**src/rtl/pipeline_hazard_ctrl_if.sv**
```systemverilog
// Hazard-control bundle between the pipeline datapath and the stall/flush/forwarding controller.
// The datapath side (master) drives the hazard inputs; the controller side (slave) drives the
// register enables, bubble controls, forwarding selects, the stall counter and the FSM debug view.
// Handshake: none; every signal is level-sensitive and sampled in the same cycle it is driven.
interface pipeline_hazard_ctrl_if #(
   parameter int CNT_W = 16
);
   logic [4:0]       id_rs;
   logic [4:0]       id_rt;
   logic             id_uses_rt;
   logic [4:0]       ex_rs;
   logic [4:0]       ex_rt;
   logic             ex_mem_read;
   logic             ex_is_mul;
   logic             ex_branch_taken;
   logic             exmem_reg_write;
   logic [4:0]       exmem_rd;
   logic             memwb_reg_write;
   logic [4:0]       memwb_rd;
   logic             mem_req;
   logic             mem_ready;

   logic             pc_en;
   logic             ifid_en;
   logic             idex_en;
   logic             exmem_en;
   logic             memwb_en;
   logic             ifid_flush;
   logic             idex_flush;
   logic             exmem_flush;
   logic [1:0]       fwd_a;
   logic [1:0]       fwd_b;
   logic [CNT_W-1:0] stall_count;
   logic             dbg_state;
   logic [3:0]       dbg_cnt;

   modport master (
      output id_rs, id_rt, id_uses_rt, ex_rs, ex_rt, ex_mem_read, ex_is_mul,
             ex_branch_taken, exmem_reg_write, exmem_rd, memwb_reg_write, memwb_rd,
             mem_req, mem_ready,
      input  pc_en, ifid_en, idex_en, exmem_en, memwb_en, ifid_flush, idex_flush,
             exmem_flush, fwd_a, fwd_b, stall_count, dbg_state, dbg_cnt
   );

   modport slave (
      input  id_rs, id_rt, id_uses_rt, ex_rs, ex_rt, ex_mem_read, ex_is_mul,
             ex_branch_taken, exmem_reg_write, exmem_rd, memwb_reg_write, memwb_rd,
             mem_req, mem_ready,
      output pc_en, ifid_en, idex_en, exmem_en, memwb_en, ifid_flush, idex_flush,
             exmem_flush, fwd_a, fwd_b, stall_count, dbg_state, dbg_cnt
   );
endinterface

```
**src/rtl/pipeline_hazard_ctrl.sv**
```systemverilog
// Stall/flush/forwarding controller for the 5-stage pipeline.
// Priority each cycle: memory freeze > multiply occupancy > taken branch > load-use.
// A multiply holds EX for MUL_LATENCY cycles: MUL_LATENCY-1 stall cycles, then it advances.
// dbg_state (0 = RUN, 1 = MUL_BUSY) and dbg_cnt expose the FSM.
module pipeline_hazard_ctrl #(
   parameter int MUL_LATENCY = 4,
   parameter int CNT_W       = 16
) (
   input  logic                   clk,
   input  logic                   reset,
   pipeline_hazard_ctrl_if.slave  hz
);

   typedef enum logic {RUN = 1'b0, MUL_BUSY = 1'b1} state_t;

   localparam logic [3:0] MUL_INIT = 4'(MUL_LATENCY - 2);

   state_t           state, state_nxt;
   logic [3:0]       cnt, cnt_nxt;
   logic [CNT_W-1:0] stall_count_q;
   logic             freeze;
   logic             load_use;

   assign freeze   = hz.mem_req & ~hz.mem_ready;
   assign load_use = hz.ex_mem_read && (hz.ex_rt != 5'd0) &&
                     ((hz.ex_rt == hz.id_rs) || (hz.id_uses_rt && (hz.ex_rt == hz.id_rt)));

   // State and multiply countdown register; reset returns to RUN at once.
   always_ff @(posedge clk or negedge reset) begin
      if (!reset) begin
         state <= RUN;
         cnt   <= 4'd0;
      end else begin
         state <= state_nxt;
         cnt   <= cnt_nxt;
      end
   end

   // Next state and enable/bubble outputs by priority; everything holds under freeze.
   always_comb begin
      state_nxt      = state;
      cnt_nxt        = cnt;
      hz.pc_en       = 1'b1;
      hz.ifid_en     = 1'b1;
      hz.idex_en     = 1'b1;
      hz.exmem_en    = 1'b1;
      hz.memwb_en    = 1'b1;
      hz.ifid_flush  = 1'b0;
      hz.idex_flush  = 1'b0;
      hz.exmem_flush = 1'b0;
      if (!reset || freeze) begin
         hz.pc_en    = 1'b0;
         hz.ifid_en  = 1'b0;
         hz.idex_en  = 1'b0;
         hz.exmem_en = 1'b0;
         hz.memwb_en = 1'b0;
      end else begin
         case (state)
            RUN: begin
               if (hz.ex_is_mul) begin
                  hz.pc_en       = 1'b0;
                  hz.ifid_en     = 1'b0;
                  hz.idex_en     = 1'b0;
                  hz.exmem_flush = 1'b1;
                  state_nxt      = MUL_BUSY;
                  cnt_nxt        = MUL_INIT;
               end else if (hz.ex_branch_taken) begin
                  hz.ifid_flush = 1'b1;
                  hz.idex_flush = 1'b1;
               end else if (load_use) begin
                  hz.pc_en      = 1'b0;
                  hz.ifid_en    = 1'b0;
                  hz.idex_flush = 1'b1;
               end
            end
            MUL_BUSY: begin
               if (cnt != 4'd0) begin
                  hz.pc_en       = 1'b0;
                  hz.ifid_en     = 1'b0;
                  hz.idex_en     = 1'b0;
                  hz.exmem_flush = 1'b1;
                  cnt_nxt        = cnt - 4'd1;
               end else begin
                  // Multiply leaves EX this cycle; ex_is_mul still reflects it, so ignore it.
                  state_nxt = RUN;
               end
            end
            default: begin
               state_nxt = RUN;
               cnt_nxt   = 4'd0;
            end
         endcase
      end
   end

   // EX operand forwarding; the younger EX/MEM result wins and r0 is never forwarded.
   always_comb begin
      hz.fwd_a = 2'b00;
      hz.fwd_b = 2'b00;
      if (reset) begin
         if (hz.exmem_reg_write && (hz.exmem_rd != 5'd0) && (hz.exmem_rd == hz.ex_rs))
            hz.fwd_a = 2'b10;
         else if (hz.memwb_reg_write && (hz.memwb_rd != 5'd0) && (hz.memwb_rd == hz.ex_rs))
            hz.fwd_a = 2'b01;
         if (hz.exmem_reg_write && (hz.exmem_rd != 5'd0) && (hz.exmem_rd == hz.ex_rt))
            hz.fwd_b = 2'b10;
         else if (hz.memwb_reg_write && (hz.memwb_rd != 5'd0) && (hz.memwb_rd == hz.ex_rt))
            hz.fwd_b = 2'b01;
      end
   end

   // Saturating count of cycles in which the PC is held.
   always_ff @(posedge clk or negedge reset) begin
      if (!reset)
         stall_count_q <= '0;
      else if (!hz.pc_en && (stall_count_q != {CNT_W{1'b1}}))
         stall_count_q <= stall_count_q + CNT_W'(1);
   end

   assign hz.stall_count = stall_count_q;
   assign hz.dbg_state   = state;
   assign hz.dbg_cnt     = cnt;

endmodule
```
**src/flat_wrapper.sv**
```systemverilog
// flat-port wrapper written by rule: the top's interface ports become plain ports
module pipeline_hazard_ctrl_flat 
#(
   parameter int MUL_LATENCY = 4,
   parameter int CNT_W       = 16
)
  (clk, reset, hz_id_rs, hz_id_rt, hz_id_uses_rt, hz_ex_rs, hz_ex_rt, hz_ex_mem_read, hz_ex_is_mul, hz_ex_branch_taken, hz_exmem_reg_write, hz_exmem_rd, hz_memwb_reg_write, hz_memwb_rd, hz_mem_req, hz_mem_ready, hz_pc_en, hz_ifid_en, hz_idex_en, hz_exmem_en, hz_memwb_en, hz_ifid_flush, hz_idex_flush, hz_exmem_flush, hz_fwd_a, hz_fwd_b, hz_stall_count, hz_dbg_state, hz_dbg_cnt);
  pipeline_hazard_ctrl_if #(.CNT_W(CNT_W)) hz_i ();
  input  logic clk;
  input  logic reset;
  input wire logic [$bits(hz_i.id_rs)-1:0] hz_id_rs;
  input wire logic [$bits(hz_i.id_rt)-1:0] hz_id_rt;
  input wire logic [$bits(hz_i.id_uses_rt)-1:0] hz_id_uses_rt;
  input wire logic [$bits(hz_i.ex_rs)-1:0] hz_ex_rs;
  input wire logic [$bits(hz_i.ex_rt)-1:0] hz_ex_rt;
  input wire logic [$bits(hz_i.ex_mem_read)-1:0] hz_ex_mem_read;
  input wire logic [$bits(hz_i.ex_is_mul)-1:0] hz_ex_is_mul;
  input wire logic [$bits(hz_i.ex_branch_taken)-1:0] hz_ex_branch_taken;
  input wire logic [$bits(hz_i.exmem_reg_write)-1:0] hz_exmem_reg_write;
  input wire logic [$bits(hz_i.exmem_rd)-1:0] hz_exmem_rd;
  input wire logic [$bits(hz_i.memwb_reg_write)-1:0] hz_memwb_reg_write;
  input wire logic [$bits(hz_i.memwb_rd)-1:0] hz_memwb_rd;
  input wire logic [$bits(hz_i.mem_req)-1:0] hz_mem_req;
  input wire logic [$bits(hz_i.mem_ready)-1:0] hz_mem_ready;
  output wire logic [$bits(hz_i.pc_en)-1:0] hz_pc_en;
  output wire logic [$bits(hz_i.ifid_en)-1:0] hz_ifid_en;
  output wire logic [$bits(hz_i.idex_en)-1:0] hz_idex_en;
  output wire logic [$bits(hz_i.exmem_en)-1:0] hz_exmem_en;
  output wire logic [$bits(hz_i.memwb_en)-1:0] hz_memwb_en;
  output wire logic [$bits(hz_i.ifid_flush)-1:0] hz_ifid_flush;
  output wire logic [$bits(hz_i.idex_flush)-1:0] hz_idex_flush;
  output wire logic [$bits(hz_i.exmem_flush)-1:0] hz_exmem_flush;
  output wire logic [$bits(hz_i.fwd_a)-1:0] hz_fwd_a;
  output wire logic [$bits(hz_i.fwd_b)-1:0] hz_fwd_b;
  output wire logic [$bits(hz_i.stall_count)-1:0] hz_stall_count;
  output wire logic [$bits(hz_i.dbg_state)-1:0] hz_dbg_state;
  output wire logic [$bits(hz_i.dbg_cnt)-1:0] hz_dbg_cnt;
  assign hz_i.id_rs = hz_id_rs;
  assign hz_i.id_rt = hz_id_rt;
  assign hz_i.id_uses_rt = hz_id_uses_rt;
  assign hz_i.ex_rs = hz_ex_rs;
  assign hz_i.ex_rt = hz_ex_rt;
  assign hz_i.ex_mem_read = hz_ex_mem_read;
  assign hz_i.ex_is_mul = hz_ex_is_mul;
  assign hz_i.ex_branch_taken = hz_ex_branch_taken;
  assign hz_i.exmem_reg_write = hz_exmem_reg_write;
  assign hz_i.exmem_rd = hz_exmem_rd;
  assign hz_i.memwb_reg_write = hz_memwb_reg_write;
  assign hz_i.memwb_rd = hz_memwb_rd;
  assign hz_i.mem_req = hz_mem_req;
  assign hz_i.mem_ready = hz_mem_ready;
  assign hz_pc_en = hz_i.pc_en;
  assign hz_ifid_en = hz_i.ifid_en;
  assign hz_idex_en = hz_i.idex_en;
  assign hz_exmem_en = hz_i.exmem_en;
  assign hz_memwb_en = hz_i.memwb_en;
  assign hz_ifid_flush = hz_i.ifid_flush;
  assign hz_idex_flush = hz_i.idex_flush;
  assign hz_exmem_flush = hz_i.exmem_flush;
  assign hz_fwd_a = hz_i.fwd_a;
  assign hz_fwd_b = hz_i.fwd_b;
  assign hz_stall_count = hz_i.stall_count;
  assign hz_dbg_state = hz_i.dbg_state;
  assign hz_dbg_cnt = hz_i.dbg_cnt;
  pipeline_hazard_ctrl #(.MUL_LATENCY(MUL_LATENCY), .CNT_W(CNT_W)) u_core (.clk(clk), .reset(reset), .hz(hz_i));
endmodule
```
**config.mk**
```make
export PLATFORM = ihp-sg13g2
export DESIGN_NAME = pipeline_hazard_ctrl_flat
export DESIGN_NICKNAME = d
export VERILOG_FILES = /design/src/rtl/pipeline_hazard_ctrl_if.sv /design/src/rtl/pipeline_hazard_ctrl.sv /design/src/flat_wrapper.sv
export SDC_FILE = /design/constraint.sdc
export NUM_CORES = 1
export LEC_CHECK = 0
export BUFFER_PORTS_ARGS = -buffer_cell sg13g2_buf_2
export CAP_MARGIN = 10
export CORE_MARGIN = 22
export CORE_UTILIZATION = 44
export CTS_CLUSTER_DIAMETER = 60
export DETAILED_ROUTE_END_ITERATION = 8
export GPL_TIMING_DRIVEN = 0
export PLACE_DENSITY = 0.82
export SLEW_MARGIN = 20
export SYNTH_ARGS = -nofsm -noshare
export SYNTH_HDL_FRONTEND = slang
export SYNTH_SLANG_ARGS = --single-unit
```
**constraint.sdc**
```tcl
create_clock -name clk -period 1.31 [get_ports clk]
set_input_delay 0 -clock clk [delete_from_list [all_inputs] [get_ports clk]]
set_output_delay 0 -clock clk [all_outputs]
set_load 0.01 [all_outputs]
```
==> flow_metrics.py <==
metrics = {
    "run_status": {
        "status": "finished, violations left",
        "violations": "negative setup slack",
    },
    "detailed_routing": {
        "drtIter0Drc": 60,
        "via_per_inst": 5.337,
        "drc_errors": 0,
        "wl_per_cell_um": 24.73,
        "final_antenna_net_count": 0,
        "drt-total-wl_um": 6677,
        "vias": 1441,
        "firstDrtPassIters": 5,
    },
    "layout": {
        "num_antenna_cells": 0,
        "area_growth_pct": 41.44,
        "seq_area_um2": 1049,
        "nNetsFinal": 309,
        "fin_cells": 270,
        "final_common_cell": "buf_2",
        "post-route-util_pct": 63.29,
        "drive_above_1_share_pct": 37.04,
        "multi_input_area_um2": 1446,
        "fillCellCount": 301,
        "final_cell_mix": "buf_2 (73), buf_1 (29), xor2_1 (23)",
    },
    "power": {
        "clkPwrFrac_pct": 13.6,
        "comb_power_share_pct": 31.5,
        "vdd_drop_max_v": 0.006356,
        "switching_share_pct": 26.17,
        "power_frac_seq_pct": 54.9,
        "switching_power_w": 0.0005720,
        "p_leak_nw": 154.6,
        "p_int_w": 0.001613,
        "p_per_area_nw_per_um2": 602.2,
    },
    "global_routing": {
        "first_global_vias": 1476,
        "grt_use_total_pct": 6.326,
        "antenna_found_initial": 0,
        "gr-total-overflow": 0,
        "grt_pass1_wl_um": 9806,
        "grt_max_degree": 9,
    },
    "floorplan": {
        "die_y_um": 120.4,
        "dieArea_um2": 14490,
        "tapCellCount": 0,
        "initial_utilization_pct": 44.75,
        "dieWidth_um": 120.4,
        "core_um2": 5734,
        "row_count": 20,
        "io_pins": 73,
    },
    "sta": {
        "fin_crit_ns": 1.391,
        "period_share_pct": 106.2,
        "relSlewSlack_pct": 90.04,
        "whs_ns": 0.1463,
        "rsz0062_at_grt": "true",
        "setup_slack_ns": -0.08072,
        "setup-violations-final": 14,
        "final-hold-violation-count": 0,
        "fmax_mhz": 719.1,
        "maxSlewViolCount": 0,
        "drv_fanout": 0,
        "worstMarginPinSlew_ns": 0.2496,
        "clock_skew_ns": 0.006722,
    },
    "logic_synthesis": {
        "synth_top_area_share_pct": 40.10,
        "synth_area_um2": 2566,
        "ys_top_cells_by_area": "dfrbpq_1 (40%), xor2_1 (13%), xnor2_1 (11%)",
        "synth_cells": 160,
        "ys_seq_elements": 21,
        "synth_seq_area_share_pct": 40.10,
        "yosysTopAreaCell": "dfrbpq_1",
        "yosys.cell_types.count": 27,
        "ys_warn_count": 1,
        "synth_nets": 200,
        "syn_avg_cell_area_um2": 16.03,
        "synth-main-ff-cell": "dfrbpq_1",
    },
    "cts": {
        "cts_tree": "done",
        "cts.sink_count": 21,
        "numCtsBuffers": 5,
        "root_buffer": "buf_4",
        "cts_htree_levels": 2,
        "cts_hold_buf": 0,
        "clk_pin_slew_ns": 0.05,
        "cts_buffer_depth": 2,
        "clk_latency_ns": 0.19,
    },
    "worst_setup_path": {
        "crit_type": "register to register",
        "cp_common_cell": "nand4_1",
        "critPathRequiredTime_ns": 1.37,
        "reg2reg_from": "u_core.hz.stall_count[8]",
        "worst-path-buf-inv": 2,
        "cpMaxStageDelayCell": "nor4_2",
        "end_kind": "register",
        "arrival_ns": 1.45,
        "cp_max_fo": 8,
        "slowest_delay_ns": 0.21,
        "path_cells": "nand4_1 -> nor4_2 -> and3_2 -> nand4_1 -> buf_4 -> buf_8 -> nand3b_1 -> xnor2_1",
        "path_delay_family": "simple AND/OR/NAND/NOR gates",
        "critPathLaunchType": "register",
        "critPathLaunch": "u_core.hz.stall_count[8]",
    },
    "placement": {
        "place_hpwl_um": 5296,
        "dp_cells": 239,
        "gp_congestion": 0.6158,
        "io_buffers": 72,
    },
    "hold_path": {
        "hold_class": "primary input to async pin",
    },
    "run": {
        "drv_cap": 0,
    },
}
[sequential cells by signal, indices dropped and copies added, names as in the netlist]
register               cells
u_core.hz.dbg_cnt          4
u_core.hz.stall_count     16
u_core.hz.dbg_state        1
[final timing paths]
path,endpoint,slack (ns),cells past startpoint
hold reg to reg,u_core.hz.dbg_cnt[3],0.29,2
hold / removal,u_core.hz.stall_count[3],0.15,2
setup reg to reg,u_core.hz.stall_count[4],-0.08,8
min in group clk,hz_ifid_flush,0.19,3
setup / recovery,u_core.hz.stall_count[4],-0.08,8
max in group asynchronous,u_core.hz.dbg_state,0.87,3
[metrics by stage]
step | instance area (um2) | setup WS [ns] | power (W) | TNS [ns]
detailed placement | 3277 | -0.4123 | 0.001804 | -4.537
CTS | 3504 | -0.02964 | 0.002178 | -0.1496
global placement | 3226 | -0.1883 | 0.001770 | -2.065
finish | 3629 | -0.08072 | 0.002185 | -0.7786
floorplan | 2573 | -0.06005 | 0.001510 | -0.5562
global route | 3629 | -0.1712 | 0.002307 | -2.170
[what timing repair did]
item,4_1_cts,5_1_grt
setup buffers,11,15
gates resized for setup,16,6
pin swaps,5,7
endpoints found under the setup margin,17,18
[kinds of logic after synthesis]
| logic type | after synthesis | synth area share [%] |
|---|---|---|
| and+or+nand+nor | 64 | 24.97 |
| DFF | 21 | 40.10 |
| xor gates and xnor gates | 43 | 24.33 |
| AOI/OAI and AO/OA | 16 | 5.868 |
| buffers and inverters | 15 | 4.031 |
| muxes | 1 | 0.7072 |
[power by group through the flow]
stage	Sequential (W)	Clock [W]	Combinational [W]
floorplan	0.00123	0	0.000282
global placement	0.00121	0	0.000556
detailed placement	0.00122	0	0.000581
CTS	0.00120	0.000307	0.000673
global route	0.00121	0.000338	0.000757
finish	0.00120	0.000298	0.000688
[cell type report]
cell class | instances | share of cell area, %
multi-input cells | 124 | 39.85
inverters | 9 | 1.350
clock buffers | 5 | 2.000
flip-flops and latches | 21 | 28.90
clock inverters | 3 | 0.4500
repair buffers | 103 | 26.00
plain buffers | 5 | 1.450
[metal layers]
layer	GRT usage (%)	wire length (um)	vias up	share of wire (%)
Metal1	-	-	789	-
Metal2	15.39	3368	617	50
Metal3	10.52	3175	29	48
Metal4	0	121	6	1.8
Metal5	0	12	-	0.18
[synth_stat cells (all sizes together) (3+ instances only)]
library cell   n
or4            4
xnor2         20
buf            6
a21oi          3
nand3          9
and2           7
nand2          9
nand4         10
nor4           8
nor3           3
dfrbpq        21
xor2          23
nor2b          3
inv            9
o21ai         11
nor2           4
[worst register-to-register path, stage delays in order, from the launching register on]
cell	delay (ns)
dfrbpq_2	0.20
nand4_1	0.18
nor4_2	0.21
and3_2	0.20
nand4_1	0.13
buf_4	0.13
buf_8	0.08
nand3b_1	0.05
xnor2_1	0.09
Note: power is estimated with default switching activity, not from simulation.
